### config.mk
export PLATFORM = ihp-sg13g2
export DESIGN_NAME = game_session_ctrl_flat
export DESIGN_NICKNAME = d
export VERILOG_FILES = /design/src/rtl/game_pkg.sv /design/src/rtl/game_session_ctrl_if.sv /design/src/rtl/btn_edge_sync.sv /design/src/rtl/game_session_ctrl.sv /design/src/flat_wrapper.sv
export SDC_FILE = /design/constraint.sdc
export NUM_CORES = 1
export LEC_CHECK = 0
export BUFFER_PORTS_ARGS = -buffer_cell sg13g2_buf_2
export CORE_MARGIN = 20
export CORE_UTILIZATION = 45
export DETAILED_ROUTE_END_ITERATION = 8
export PLACE_DENSITY = 0.66
export REMOVE_ABC_BUFFERS = 1
export SYNTH_ARGS = -nofsm -noshare
export SYNTH_HDL_FRONTEND = slang
export SYNTH_SLANG_ARGS = --single-unit
export TNS_END_PERCENT = 10
### constraint.sdc
create_clock -name CLOCK_50 -period 1.1 [get_ports CLOCK_50]
set_input_delay 0.165 -clock CLOCK_50 [delete_from_list [all_inputs] [get_ports CLOCK_50]]
set_output_delay 0.165 -clock CLOCK_50 [all_outputs]
set_load 0.02 [all_outputs]
### src/rtl/game_pkg.sv
`default_nettype none
// ============================================================================
// Module   : game_pkg
// Brief    : Shared state encoding and default parameters for the session
//            controller.
// Revision : 1.0 - initial release
// ============================================================================
package game_pkg;

    typedef enum logic [2:0] {
        S_WAIT       = 3'd0,
        S_JOIN       = 3'd1,
        S_PLAY       = 3'd2,
        S_PAUSE      = 3'd3,
        S_ROUND_END  = 3'd4,
        S_RESET_HOLD = 3'd5
    } session_state_t;

    localparam int DEF_NUM_PLAYERS  = 4;
    localparam int DEF_NUM_ROUNDS   = 3;
    localparam int DEF_JOIN_CYCLES  = 8;
    localparam int DEF_RESET_CYCLES = 4;
    localparam int DEF_SYNC_STAGES  = 2;

    function automatic int max_int(input int a, input int b);
        return (a > b) ? a : b;
    endfunction

endpackage
`default_nettype wire

### src/rtl/game_session_ctrl_if.sv
`default_nettype none
// ============================================================================
// Module   : game_session_ctrl_if
// Brief    : Button inputs, core handshakes and session outputs of the
//            session controller; master is the controller side.
// Revision : 1.0 - initial release
// ============================================================================
interface game_session_ctrl_if
    import game_pkg::*;
#(
    parameter int NUM_PLAYERS = DEF_NUM_PLAYERS,
    parameter int NUM_ROUNDS  = DEF_NUM_ROUNDS
);
    localparam int RW = $clog2(NUM_ROUNDS + 1);

    logic                   ready;
    logic [NUM_PLAYERS-1:0] startBtn;
    logic                   pauseBtn;
    logic                   roundOver;
    logic                   gameOverReq;
    logic                   startGameNow;
    logic                   gamePlaying;
    logic                   paused;
    logic [NUM_PLAYERS-1:0] playerMask;
    logic [RW-1:0]          roundNum;
    logic                   resetMaster;

    modport master (
        input  ready, startBtn, pauseBtn, roundOver, gameOverReq,
        output startGameNow, gamePlaying, paused, playerMask, roundNum, resetMaster
    );

    modport slave (
        output ready, startBtn, pauseBtn, roundOver, gameOverReq,
        input  startGameNow, gamePlaying, paused, playerMask, roundNum, resetMaster
    );

endinterface
`default_nettype wire

### src/rtl/btn_edge_sync.sv
`default_nettype none
// ============================================================================
// Module   : btn_edge_sync
// Brief    : Multi-flop synchroniser for a raw button followed by a
//            rising-edge detector (one-cycle pulse).
// Revision : 1.0 - initial release
// ============================================================================
module btn_edge_sync #(
    parameter int SYNC_STAGES = 2
) (
    input  wire logic CLOCK_50,
    input  wire logic reset_n,
    input  wire logic raw,
    output logic      edge_out
);

    logic [SYNC_STAGES-1:0] sync_q, sync_d;
    logic                   prev_q, prev_d;

    always_comb begin
        sync_d = {sync_q[SYNC_STAGES-2:0], raw};
        prev_d = sync_q[SYNC_STAGES-1];
    end

    always_ff @(posedge CLOCK_50 or negedge reset_n) begin
        if (!reset_n) begin
            sync_q <= '0;
            prev_q <= 1'b0;
        end else begin
            sync_q <= sync_d;
            prev_q <= prev_d;
        end
    end

    assign edge_out = sync_q[SYNC_STAGES-1] & ~prev_q;

endmodule
`default_nettype wire

### src/rtl/game_session_ctrl.sv
`default_nettype none
// ============================================================================
// Module   : game_session_ctrl
// Brief    : Multi-player session controller: timed join window, N rounds,
//            optional pause (GAME_SESSION_PAUSE_EN) and a resetMaster pulse.
// Revision : 1.0 - initial release
// ============================================================================
module game_session_ctrl
    import game_pkg::*;
#(
    parameter int NUM_PLAYERS  = DEF_NUM_PLAYERS,
    parameter int NUM_ROUNDS   = DEF_NUM_ROUNDS,
    parameter int JOIN_CYCLES  = DEF_JOIN_CYCLES,
    parameter int RESET_CYCLES = DEF_RESET_CYCLES,
    parameter int SYNC_STAGES  = DEF_SYNC_STAGES
) (
    input  wire logic            CLOCK_50,
    input  wire logic            reset_n,
    game_session_ctrl_if.master  bus
);

    localparam int RW         = $clog2(NUM_ROUNDS + 1);
    localparam int MAX_CYCLES = max_int(JOIN_CYCLES, RESET_CYCLES);
    localparam int TW         = (MAX_CYCLES > 1) ? $clog2(MAX_CYCLES) : 1;
    localparam logic [TW-1:0] JOIN_LOAD  = TW'(JOIN_CYCLES - 1);
    localparam logic [TW-1:0] RESET_LOAD = TW'(RESET_CYCLES - 1);
    localparam logic [RW-1:0] LAST_ROUND = RW'(NUM_ROUNDS);

    logic [NUM_PLAYERS-1:0] start_edge;

    generate
        for (genvar i = 0; i < NUM_PLAYERS; i++) begin : g_start_sync
            btn_edge_sync #(.SYNC_STAGES(SYNC_STAGES)) u_start_sync (
                .CLOCK_50 (CLOCK_50),
                .reset_n  (reset_n),
                .raw      (bus.startBtn[i]),
                .edge_out (start_edge[i])
            );
        end
    endgenerate

`ifdef GAME_SESSION_PAUSE_EN
    logic pause_edge;
    btn_edge_sync #(.SYNC_STAGES(SYNC_STAGES)) u_pause_sync (
        .CLOCK_50 (CLOCK_50),
        .reset_n  (reset_n),
        .raw      (bus.pauseBtn),
        .edge_out (pause_edge)
    );
`else
    logic unused_pause_btn;
    assign unused_pause_btn = bus.pauseBtn;
`endif

    session_state_t         state_q, state_d;
    logic [NUM_PLAYERS-1:0] mask_q, mask_d;
    logic [RW-1:0]          round_q, round_d;
    logic [TW-1:0]          timer_q, timer_d;
    logic                   sgn_q, sgn_d;

    always_comb begin
        state_d = state_q;
        mask_d  = mask_q;
        round_d = round_q;
        timer_d = timer_q;
        sgn_d   = 1'b0;
        case (state_q)
            S_WAIT: begin
                // edges without ready are dropped, never remembered
                if (bus.ready && (|start_edge)) begin
                    state_d = S_JOIN;
                    mask_d  = mask_q | start_edge;
                    timer_d = JOIN_LOAD;
                end
            end
            S_JOIN: begin
                mask_d = mask_q | start_edge;
                if (timer_q == '0) begin
                    state_d = S_PLAY;
                    round_d = RW'(1);
                    sgn_d   = 1'b1;
                end else begin
                    timer_d = timer_q - 1'b1;
                end
            end
            S_PLAY: begin
                if (bus.gameOverReq || (bus.roundOver && (round_q == LAST_ROUND))) begin
                    state_d = S_RESET_HOLD;
                    timer_d = RESET_LOAD;
                end else if (bus.roundOver) begin
                    state_d = S_ROUND_END;
`ifdef GAME_SESSION_PAUSE_EN
                end else if (pause_edge) begin
                    state_d = S_PAUSE;
`endif
                end
            end
            S_ROUND_END: begin
                state_d = S_PLAY;
                round_d = round_q + 1'b1;
                sgn_d   = 1'b1;
            end
`ifdef GAME_SESSION_PAUSE_EN
            S_PAUSE: begin
                if (pause_edge) begin
                    state_d = S_PLAY;
                end else if (bus.gameOverReq) begin
                    state_d = S_RESET_HOLD;
                    timer_d = RESET_LOAD;
                end
            end
`endif
            S_RESET_HOLD: begin
                if (timer_q == '0) begin
                    state_d = S_WAIT;
                    mask_d  = '0;
                    round_d = '0;
                end else begin
                    timer_d = timer_q - 1'b1;
                end
            end
            default: state_d = S_WAIT;
        endcase
    end

    always_ff @(posedge CLOCK_50 or negedge reset_n) begin
        if (!reset_n) begin
            state_q <= S_WAIT;
            mask_q  <= '0;
            round_q <= '0;
            timer_q <= '0;
            sgn_q   <= 1'b0;
        end else begin
            state_q <= state_d;
            mask_q  <= mask_d;
            round_q <= round_d;
            timer_q <= timer_d;
            sgn_q   <= sgn_d;
        end
    end

    assign bus.startGameNow = sgn_q;
    assign bus.gamePlaying  = (state_q == S_PLAY);
`ifdef GAME_SESSION_PAUSE_EN
    assign bus.paused       = (state_q == S_PAUSE);
`else
    assign bus.paused       = 1'b0;
`endif
    assign bus.resetMaster  = (state_q == S_RESET_HOLD);
    assign bus.playerMask   = mask_q;
    assign bus.roundNum     = round_q;

endmodule
`default_nettype wire

### src/flat_wrapper.sv
// flat-port wrapper written by rule: the top's interface ports become plain ports
module game_session_ctrl_flat import game_pkg::*;
#(
    parameter int NUM_PLAYERS  = DEF_NUM_PLAYERS,
    parameter int NUM_ROUNDS   = DEF_NUM_ROUNDS,
    parameter int JOIN_CYCLES  = DEF_JOIN_CYCLES,
    parameter int RESET_CYCLES = DEF_RESET_CYCLES,
    parameter int SYNC_STAGES  = DEF_SYNC_STAGES
)
  (CLOCK_50, reset_n, bus_ready, bus_startBtn, bus_pauseBtn, bus_roundOver, bus_gameOverReq, bus_startGameNow, bus_gamePlaying, bus_paused, bus_playerMask, bus_roundNum, bus_resetMaster);
  game_session_ctrl_if #(.NUM_PLAYERS(NUM_PLAYERS), .NUM_ROUNDS(NUM_ROUNDS)) bus_i ();
  input  wire logic CLOCK_50;
  input  wire logic reset_n;
  input wire logic [$bits(bus_i.ready)-1:0] bus_ready;
  input wire logic [$bits(bus_i.startBtn)-1:0] bus_startBtn;
  input wire logic [$bits(bus_i.pauseBtn)-1:0] bus_pauseBtn;
  input wire logic [$bits(bus_i.roundOver)-1:0] bus_roundOver;
  input wire logic [$bits(bus_i.gameOverReq)-1:0] bus_gameOverReq;
  output wire logic [$bits(bus_i.startGameNow)-1:0] bus_startGameNow;
  output wire logic [$bits(bus_i.gamePlaying)-1:0] bus_gamePlaying;
  output wire logic [$bits(bus_i.paused)-1:0] bus_paused;
  output wire logic [$bits(bus_i.playerMask)-1:0] bus_playerMask;
  output wire logic [$bits(bus_i.roundNum)-1:0] bus_roundNum;
  output wire logic [$bits(bus_i.resetMaster)-1:0] bus_resetMaster;
  assign bus_i.ready = bus_ready;
  assign bus_i.startBtn = bus_startBtn;
  assign bus_i.pauseBtn = bus_pauseBtn;
  assign bus_i.roundOver = bus_roundOver;
  assign bus_i.gameOverReq = bus_gameOverReq;
  assign bus_startGameNow = bus_i.startGameNow;
  assign bus_gamePlaying = bus_i.gamePlaying;
  assign bus_paused = bus_i.paused;
  assign bus_playerMask = bus_i.playerMask;
  assign bus_roundNum = bus_i.roundNum;
  assign bus_resetMaster = bus_i.resetMaster;
  game_session_ctrl #(.NUM_PLAYERS(NUM_PLAYERS), .NUM_ROUNDS(NUM_ROUNDS), .JOIN_CYCLES(JOIN_CYCLES), .RESET_CYCLES(RESET_CYCLES), .SYNC_STAGES(SYNC_STAGES)) u_core (.CLOCK_50(CLOCK_50), .reset_n(reset_n), .bus(bus_i));
endmodule
**Yosys cells after proc, flatten, opt, wreduce, memory -nomap -nowiden**

Index checks and enable logic that the tools add are counted.
W data, S select, Z words.

- Latch bits: 0
- Bits in read-only memories: 0
- Flip-flop bits (word level): 25
- Memories: 0
- Output and inout bits: 10
- Logic and storage cells: 67
- Input port bits: 10
- Bits in writable memories: 0

- Multiplexer cells: 18
- Div/mod/pow operators: 0
- Shifts and indexed selects: 0
- Eq/ne operators: 11
- Multipliers: 0
- $lt $le $gt $ge: 0
- Add/subtract/negate cells: 2
- Bitwise operators: 9
- Reductions and logical operators: 14

Operators by type and width:

| operator | count |
|---|---|
| $mux W3 | 8 |
| $pmux W3 S5 | 1 |
| $pmux W4 S3 | 1 |
| $pmux W3 S3 | 1 |
| $reduce_bool A3 Y1 | 3 |
| $mux W4 | 2 |
| $ne A2 B1 Y1 const B | 4 |
| $reduce_and A4 Y1 | 2 |
| $eq A3 B3 Y1 const B | 2 |
| $logic_not A3 Y1 | 2 |
| $pmux W2 S3 | 1 |
| $reduce_and A3 Y1 | 2 |
| $and A1 B1 Y1 | 4 |
| $mux W2 | 2 |
| $not A1 Y1 | 4 |
| $or A4 B4 Y4 | 1 |
| $reduce_or A4 Y1 | 1 |
| $eq A3 B1 Y1 const B | 1 |
| $eq A3 B2 Y1 const B | 1 |
| $ne A3 B2 Y1 const B | 1 |
| $sub A3 B1 Y3 const B | 1 |
| $add A2 B1 Y2 const B | 1 |
| $eq A2 B2 Y1 const B | 1 |
| $logic_and A1 B1 Y1 | 2 |
| 5 further kinds | 5 |

**Depth between registers and ports, before layout**

Gate-level depths: netlist of the first run.

- Depth after elaboration: 6
- Mapped depth: 5
- Mapped depth without buffers: 4

**Cells and area by module**

A second synthesis of the first run with hierarchy kept.

- Cells, all modules: 93
- Area, all modules: 1928.6 um^2

By module, submodules not included:

| module | cells each | area each (um^2) | instances | sequential area each (um^2) |
|---|---|---|---|---|
| game_session_ctrl | 77 | 1289.9 | 1 | 636.9 |
| btn_edge_sync | 4 | 159.7 | 4 | 147.0 |

**Worst setup path after synthesis of the first run**

No wires, ideal clock.

- Path type: reg-to-reg
- Start point: register u_core.state_q[0]
- End point: register u_core.timer_q[2]
- Arrival: 723 ps
- Slack: 246 ps
- Cell stages (with the launch flop): 6
- Period minus slack after synthesis: 854 ps
- Library setup time: 131 ps
- Buffers on the path: 1
- Required time: 969 ps
- Path through: dfrbpq_1 buf_16 or2_2 nor2_2 a21o_1 a221oi_1

- Elaborated cells between the ends (all ways): 11
- Classes of those cells: eq/ne: 6; mux: 1; reduce/logical: 4

RTL lines:

| what | line | text |
|---|---|---|
| from (decl) | game_session_ctrl.sv:55 | `session_state_t state_q, state_d;` |
| from (signal assigned) | game_session_ctrl.sv:134 | `state_q <= state_d;` |
| $eq A3 B2 Y1 (*) | - |  |
| via bus_gamePlaying | flat_wrapper.sv:20 | `output wire logic [$bits(bus_i.gamePlaying)-1:0] bus_gamePlaying;` |
| $ne A2 B1 Y1 (no line) or $reduce_bool A3 Y1 (tied branches) | - |  |
| $reduce_and A4 Y1 (no line) | - |  |
| to (signal assigned) | game_session_ctrl.sv:137 | `timer_q <= timer_d;` |
| to (decl) | game_session_ctrl.sv:58 | `logic [TW-1:0] timer_q, timer_d;` |

The timed path passes the listed nets; every way through them passes the cells marked *.
A chain may end at the register's enable or synchronous reset.

**Worst setup path after layout of the first run**

- Start point: register u_core.state_q[1]
- End point: output bus_gamePlaying

- Word-level cells in the longest chain between the ends: 1

RTL lines:

| what | line | text |
|---|---|---|
| $eq A3 B2 Y1 | game_session_ctrl.sv:143 | `assign bus.gamePlaying = (state_q == S_PLAY);` |
| to (decl) | flat_wrapper.sv:20 |  |

Every way passes these cells.

==> run metrics, run 1 <==
Inserted Diodes=0; Die X=106.6 um; fmax=0.9954 GHz; Crit path arrival time=0.84 ns; Clock Tree Buf Depth=2; largest area contributor in the netlist=dfrbpq_1; WL Metal2=1539 um; Pleak=121.6 nW; Tapcells=0; Synth top area share=0.6131; Worst-path clk slew=0.07 ns; Initial Util=0.4986; clock tree from TritonCTS=done; Synth cell types=23; Setup crit end kind=output port; register share of total power=0.634; largest cells by area after synthesis=dfrbpq_1 (61%), nor2b_1 (4.5%), nor2_1 (3.3%); Final Cycle Share=0.9133; Pwr Density=1097 mW/mm2; IO buf count=17; Die Ht=106.6 um; area of the mapped netlist=0.001998 mm2; Worst EP required=0.94 ns; Hold Buf Count CTS=0; nets=137; hpwl dp=2294 um; final setup fails=0; number of global-route vias before repair=833; starting DRC count in detailed routing=12; ys flop type=dfrbpq_1; clock share of power=0.116; final worst clock skew=0.001478 ns; non-filler cells, final=128; final worst setup slack=0.09535 ns; die area=0.01137 mm2; combinational share of power=0.250; Clk Latency, worst-skew pair=0.20 ns; Final Hold Viols=0; P_int=1.779 mW; number of H-tree levels=2; instance area at placement=0.002119 mm2; layout cell share with drive strength beyond 1=0.2813; Worst Setup Start Kind=register; Setup TNS=0 ns; crit path time final=1.005 ns; status=complete, no violations; Root Buffer=buf_2; pre-CTS WS=0.1988 ns; antenna-violating nets left=0; CTS Buf Count=5; Seq/Total Area, Yosys=0.6131; r2r setup slk=0.19 ns; yosys warns=1; Cells after DPL=120; Post-synth top cells=dfrbpq_1 (25), nor2b_1 (10), nor2_1 (9); Metal4 routed wirelength=24 um; most frequent cell after synthesis=dfrbpq_1; Mean Syn Cell Area=19.98 um2; total number of vias=764; total gr overflow=0; Residual DRC=0; Worst-Margin Slew=0.2425 ns; area added between synthesis and finish=9.809%; routability-driven placement congestion ratio=0.4727; Slew Viols, Final=0; Max FO, Critical Path=7; DR pass1 iterations=4; worst rel slew slack=0.9033; Net Switching=627.5 uW; Rows=16; core footprint=0.004006 mm2; # IOs=20; sw frac=0.2608; RSZ-0062 raised after global routing=false; Mapped Cells=100; max-fanout violation count=0; worst hold path type=primary input to register; Metal3 routed WL=1418 um; initial antenna violation count=0; # clock sinks=25; Design Area, Final=0.002194 mm2; max-cap violations=0; GRT Overall Usage=0.04245; largest net degree at the start of global routing=9; first-pass GRT wire length=5004 um; routed len/inst=23.29 um; Yosys reg bits=25; post-DR vias/cell=5.969; Setup Crit Path Kind=register to output port; maximum VDD drop=6885 uV; routed wire length=2981 um; WHS=0.04423 ns
-- final timing paths --
kind / start / to / depth (start not counted)
max: u_core.state_q[1] / bus_gamePlaying / 4
min: bus_startBtn[2] / u_core.g_start_sync[2].u_start_sync.sync_q[0] / 1
min reg2reg: u_core.g_start_sync[2].u_start_sync.sync_q[0] / u_core.g_start_sync[2].u_start_sync.sync_q[1] / 0
max in group asynchronous: reset_n / u_core.timer_q[1] / 2
max reg2reg: u_core.timer_q[0] / u_core.state_q[1] / 4
min in group asynchronous: reset_n / u_core.g_start_sync[1].u_start_sync.sync_q[0] / 1
-- logic make-up after synthesis --
group | count (synthesis) | share of synthesized area
flops | 25 | 0.6131
mux | 2 | 0.01817
compound gates | 22 | 0.1262
buf+inv | 9 | 0.05450
other cells | 1 | 0.003633
simple gates | 41 | 0.1844
-- flip-flops by register name, summed over array words and instances (netlist names) --
| register | cells |
|---|---|
| u_core.g_start_sync.u_start_sync.sync_q | 8 |
| u_core.timer_q | 3 |
| u_core.g_start_sync.u_start_sync.prev_q | 4 |
| u_core.state_q | 3 |
| u_core.bus.roundNum | 2 |
| u_core.bus.playerMask | 4 |
| u_core.bus.startGameNow | 1 |
-- power groups by stage --
stage,registers (mW),clock network [mW],logic [mW]
after detailed placement,1.54,0,0.583
after global routing,1.54,0.322,0.677
after CTS,1.52,0.293,0.590
after floorplan,1.55,0,0.395
final,1.53,0.279,0.601
after global placement,1.54,0,0.573
-- per-stage QoR --
step / power, mW / util
floorplan: 1.940 / -
global placement: 2.109 / 0.5290
detailed placement: 2.124 / 0.5290
CTS: 2.404 / 0.5448
global route: 2.544 / 0.5476
finish: 2.407 / 0.5476
-- per-layer routing --
layer / GRT usage / vias to the layer above / part of all wire
Metal2: 0.1042 / 345 / 0.52
Metal4: 0 / 0 / 0.0081
Metal3: 0.06981 / 6 / 0.48
Metal5: 0 / - / 0
Metal1: - / 413 / -
-- cell type report --
| class | count | area [um2] |
|---|---|---|
| Clock buffer | 5 | 45.36 |
| Sequential cell | 25 | 1230 |
| Inverter | 6 | 34.47 |
| Timing Repair Buffer | 23 | 199.6 |
| Tie cell | 1 | 7.258 |
| Multi-Input combinational cell | 65 | 660.4 |
| Fill cell | 232 | 1813 |
| Clock inverter | 3 | 16.33 |
-- critical path, cell delays in order, from the launching register on --
cell      delay, ns
dfrbpq_2       0.24
buf_2          0.12
inv_2          0.06
nor2_2         0.10
buf_2          0.12
-- layout by cell type (no fill, tap or decap), types with 4 or more instances in the layout --
master	n
dfrbpq_1	22
nor2_1	9
o21ai_1	4
inv_1	8
a221oi_1	4
nand2_1	6
a21oi_1	7
nor2b_1	10
a21o_1	4
buf_1	5
buf_2	23
-- timing repair --
action,4_1_cts,5_1_grt
pin swaps,0,0
hold endpoints to repair,0,0
setup buffers,0,0
setup endpoints to repair,1,2
gates resized for setup,1,5
Note: power is estimated with default switching activity, not from simulation.
==> inputs of run 2 (changes only) <==
--- a/config.mk
+++ b/config.mk
@@ -9,7 +9,7 @@
 export CORE_MARGIN = 20
 export CORE_UTILIZATION = 45
 export DETAILED_ROUTE_END_ITERATION = 8
-export PLACE_DENSITY = 0.66
+export PLACE_DENSITY = 0.69
 export REMOVE_ABC_BUFFERS = 1
 export SYNTH_ARGS = -nofsm -noshare
 export SYNTH_HDL_FRONTEND = slang
==> run 2 against run 1 <==
Net effect: wire length fell by 5.1%; setup slack got worse by 0.012 ns; global-route usage fell by 0.38 points; critical endpoint unchanged; largest cell class unchanged; highest routed layer is now Metal3.
==> run metrics, run 2 (synthesized netlist as in run 1, its figures left out) <==
Worst EP required=0.94 ns (about the same); Hold Buf Count CTS=0 (unchanged); reg2reg end=u_core.state_q[1]; hpwl dp=2216 um (-3.4%); Tapcells=0 (unchanged); Final Hold Viols=0 (unchanged); non-filler cells, final=128 (unchanged); first-pass GRT wire length=4701 um (-6.1%); Design Area, Final=0.002192 mm2 (about the same); worst hold path type=primary input to register; Worst path depth=4 (unchanged); r2r setup slk=0.21 ns (+0.02 ns); worst rel slew slack=0.9048 (+0.001571); max-cap violations=0 (unchanged); Clk Latency, worst-skew pair=0.20 ns (about the same); Rows=16 (unchanged); final setup fails=0 (unchanged); # IOs=20 (unchanged); number of H-tree levels=2 (unchanged); Die Ht=106.6 um (unchanged); initial antenna violation count=0 (unchanged); FF-to-FF Start=u_core.timer_q[0]; max reg flops=8 (unchanged); GRT Overall Usage=0.03868 (-0.003765); Pwr Density=1093 mW/mm2 (-0.36%); fmax=0.9837 GHz (-1.2%); most frequent cells in the layout=buf_2 (23), dfrbpq_1 (22), nor2b_1 (10), inv_1 (9), nor2_1 (9); CP cell instances=buf_2 > inv_1 > nor2_2 > buf_2; largest net degree at the start of global routing=9 (unchanged); Crit path arrival time=0.85 ns (about the same); DR pass1 iterations=4 (unchanged); maximum VDD drop=6566 uV (-4.6%); Setup TNS=0 ns (unchanged); CP startpoint=u_core.state_q[1]; critical path's largest stage delay=0.23 ns (about the same); Setup Crit Path Kind=register to output port; worst reg-to-reg path cell count=4 (unchanged); Root Buffer=buf_2; Max FO, Critical Path=6 (-1); Worst Setup Start Kind=register; Biggest register=u_core.g_start_sync.u_start_sync.sync_q; IO buf count=17 (unchanged); Setup crit end kind=output port; number of global-route vias before repair=816 (-2.0%); Worst-Margin Slew=0.2386 ns (-0.003939 ns); crit path time final=1.017 ns (+0.01194 ns); # clock sinks=25 (unchanged); Filler Cell Count=233 (+0.43%); Die X=106.6 um (unchanged); Inserted Diodes=0 (unchanged); crit-path leading delay family=buffers and inverters; starting DRC count in detailed routing=26 (+14); core footprint=0.004006 mm2 (unchanged); status=complete, no violations; CTS Buf Count=5 (unchanged); instance area at placement=0.002112 mm2 (-0.34%); crit path buf inv count=3 (unchanged); antenna-violating nets left=0 (unchanged); RSZ-0062 raised after global routing=false; max-fanout violation count=0 (unchanged); Worst-path clk slew=0.07 ns (about the same); Slew Viols, Final=0 (unchanged); CP endpoint=bus_gamePlaying; Final Cycle Share=0.9242 (+0.01085); routed wire length=2830 um (-5.1%); Most Frequent Cell on Critical Path=buf_2; WL Metal2=1507 um (-2.1%); total gr overflow=0 (unchanged); Pleak=122.4 nW (+0.64%); nets=137 (unchanged); Clock Tree Buf Depth=2 (unchanged); Initial Util=0.4986 (unchanged); clock tree from TritonCTS=done; final worst clock skew=0.005747 ns (+0.004268 ns); area added between synthesis and finish=9.719% (about the same); post-DR vias/cell=5.766 (-3.4%); routability-driven placement congestion ratio=0.4781 (+1.1%); routed len/inst=22.11 um (-5.1%); total number of vias=738 (-3.4%); die area=0.01137 mm2 (unchanged); Residual DRC=0 (unchanged); layout cell share with drive strength beyond 1=0.2734 (-0.007813); Metal3 routed WL=1322 um (-6.8%); Cells after DPL=119 (-0.83%); commonest non-fill, non-tap cell in the layout=buf_2; Metal4 routed wirelength=0 um (-100%); Util after Layout=0.5471 (about the same); Slowest-stage cell, CP=dfrbpq_2
-- run 2: worst reg2reg max path: cells and delay by family, from the launching register on --
family,cells,stage delay (ns)
flops,1,0.23
compound gates,2,0.17
simple gates,2,0.38
-- run 2: repair_timing --
action / CTS / global route
gates resized for setup: 2 / 3
setup endpoints to repair: 1 / 2
pin swaps: 0 / 1
setup buffers: 0 / 1
-- run 2: worst min-delay path by stage --
stage                                                        startpoint                                             to  slack (ns)  depth (start not counted)
after floorplan           u_core.g_start_sync[0].u_start_sync.sync_q[0]  u_core.g_start_sync[0].u_start_sync.sync_q[1]        0.18                          0
after global placement    u_core.g_start_sync[2].u_start_sync.sync_q[0]  u_core.g_start_sync[2].u_start_sync.sync_q[1]        0.18                          0
after detailed placement  u_core.g_start_sync[2].u_start_sync.sync_q[0]  u_core.g_start_sync[2].u_start_sync.sync_q[1]        0.18                          0
after CTS                                               bus_startBtn[0]  u_core.g_start_sync[0].u_start_sync.sync_q[0]        0.04                          1
after global routing                                    bus_startBtn[0]  u_core.g_start_sync[0].u_start_sync.sync_q[0]        0.02                          1
final                                                   bus_startBtn[0]  u_core.g_start_sync[0].u_start_sync.sync_q[0]        0.04                          1
-- run 2: where the power goes --
part	switching [mW]	total, mW	internal [mW]
Sequential	0.115	1.53	1.41
Clock	0.174	0.273	0.0992
Combinational	0.328	0.596	0.268
-- run 2: stage by stage --
| stage | setup WS (ns) | total power [mW] | hold WS, ns |
|---|---|---|---|
| finish | 0.08341 | 2.396 | 0.04402 |
| global route | 0.01557 | 2.529 | 0.01819 |
| CTS | 0.01560 | 2.397 | 0.03564 |
| detailed placement | 0.1842 | 2.127 | 0.1842 |
| global placement | 0.1937 | 2.110 | 0.1842 |
| floorplan | 0.2710 | 1.940 | 0.1836 |
-- run 2: final cells by class --
type | instances | area (um2) | area share
flip-flops and latches | 25 | 1230 | 0.5613
inverters | 6 | 32.66 | 0.01490
clock buffers | 5 | 45.36 | 0.02070
clock inverters | 3 | 16.33 | 0.007450
multi-input cells | 65 | 660.4 | 0.3013
repair buffers | 23 | 199.6 | 0.09106
tie cells | 1 | 7.258 | 0.003311
-- run 2: layer usage --
metal	share of wire	vias to the layer above	GRT usage
Metal5	0	-	0
Metal4	0	0	0
Metal3	0.47	0	0.06621
Metal2	0.53	328	0.09151
Metal1	-	410	-
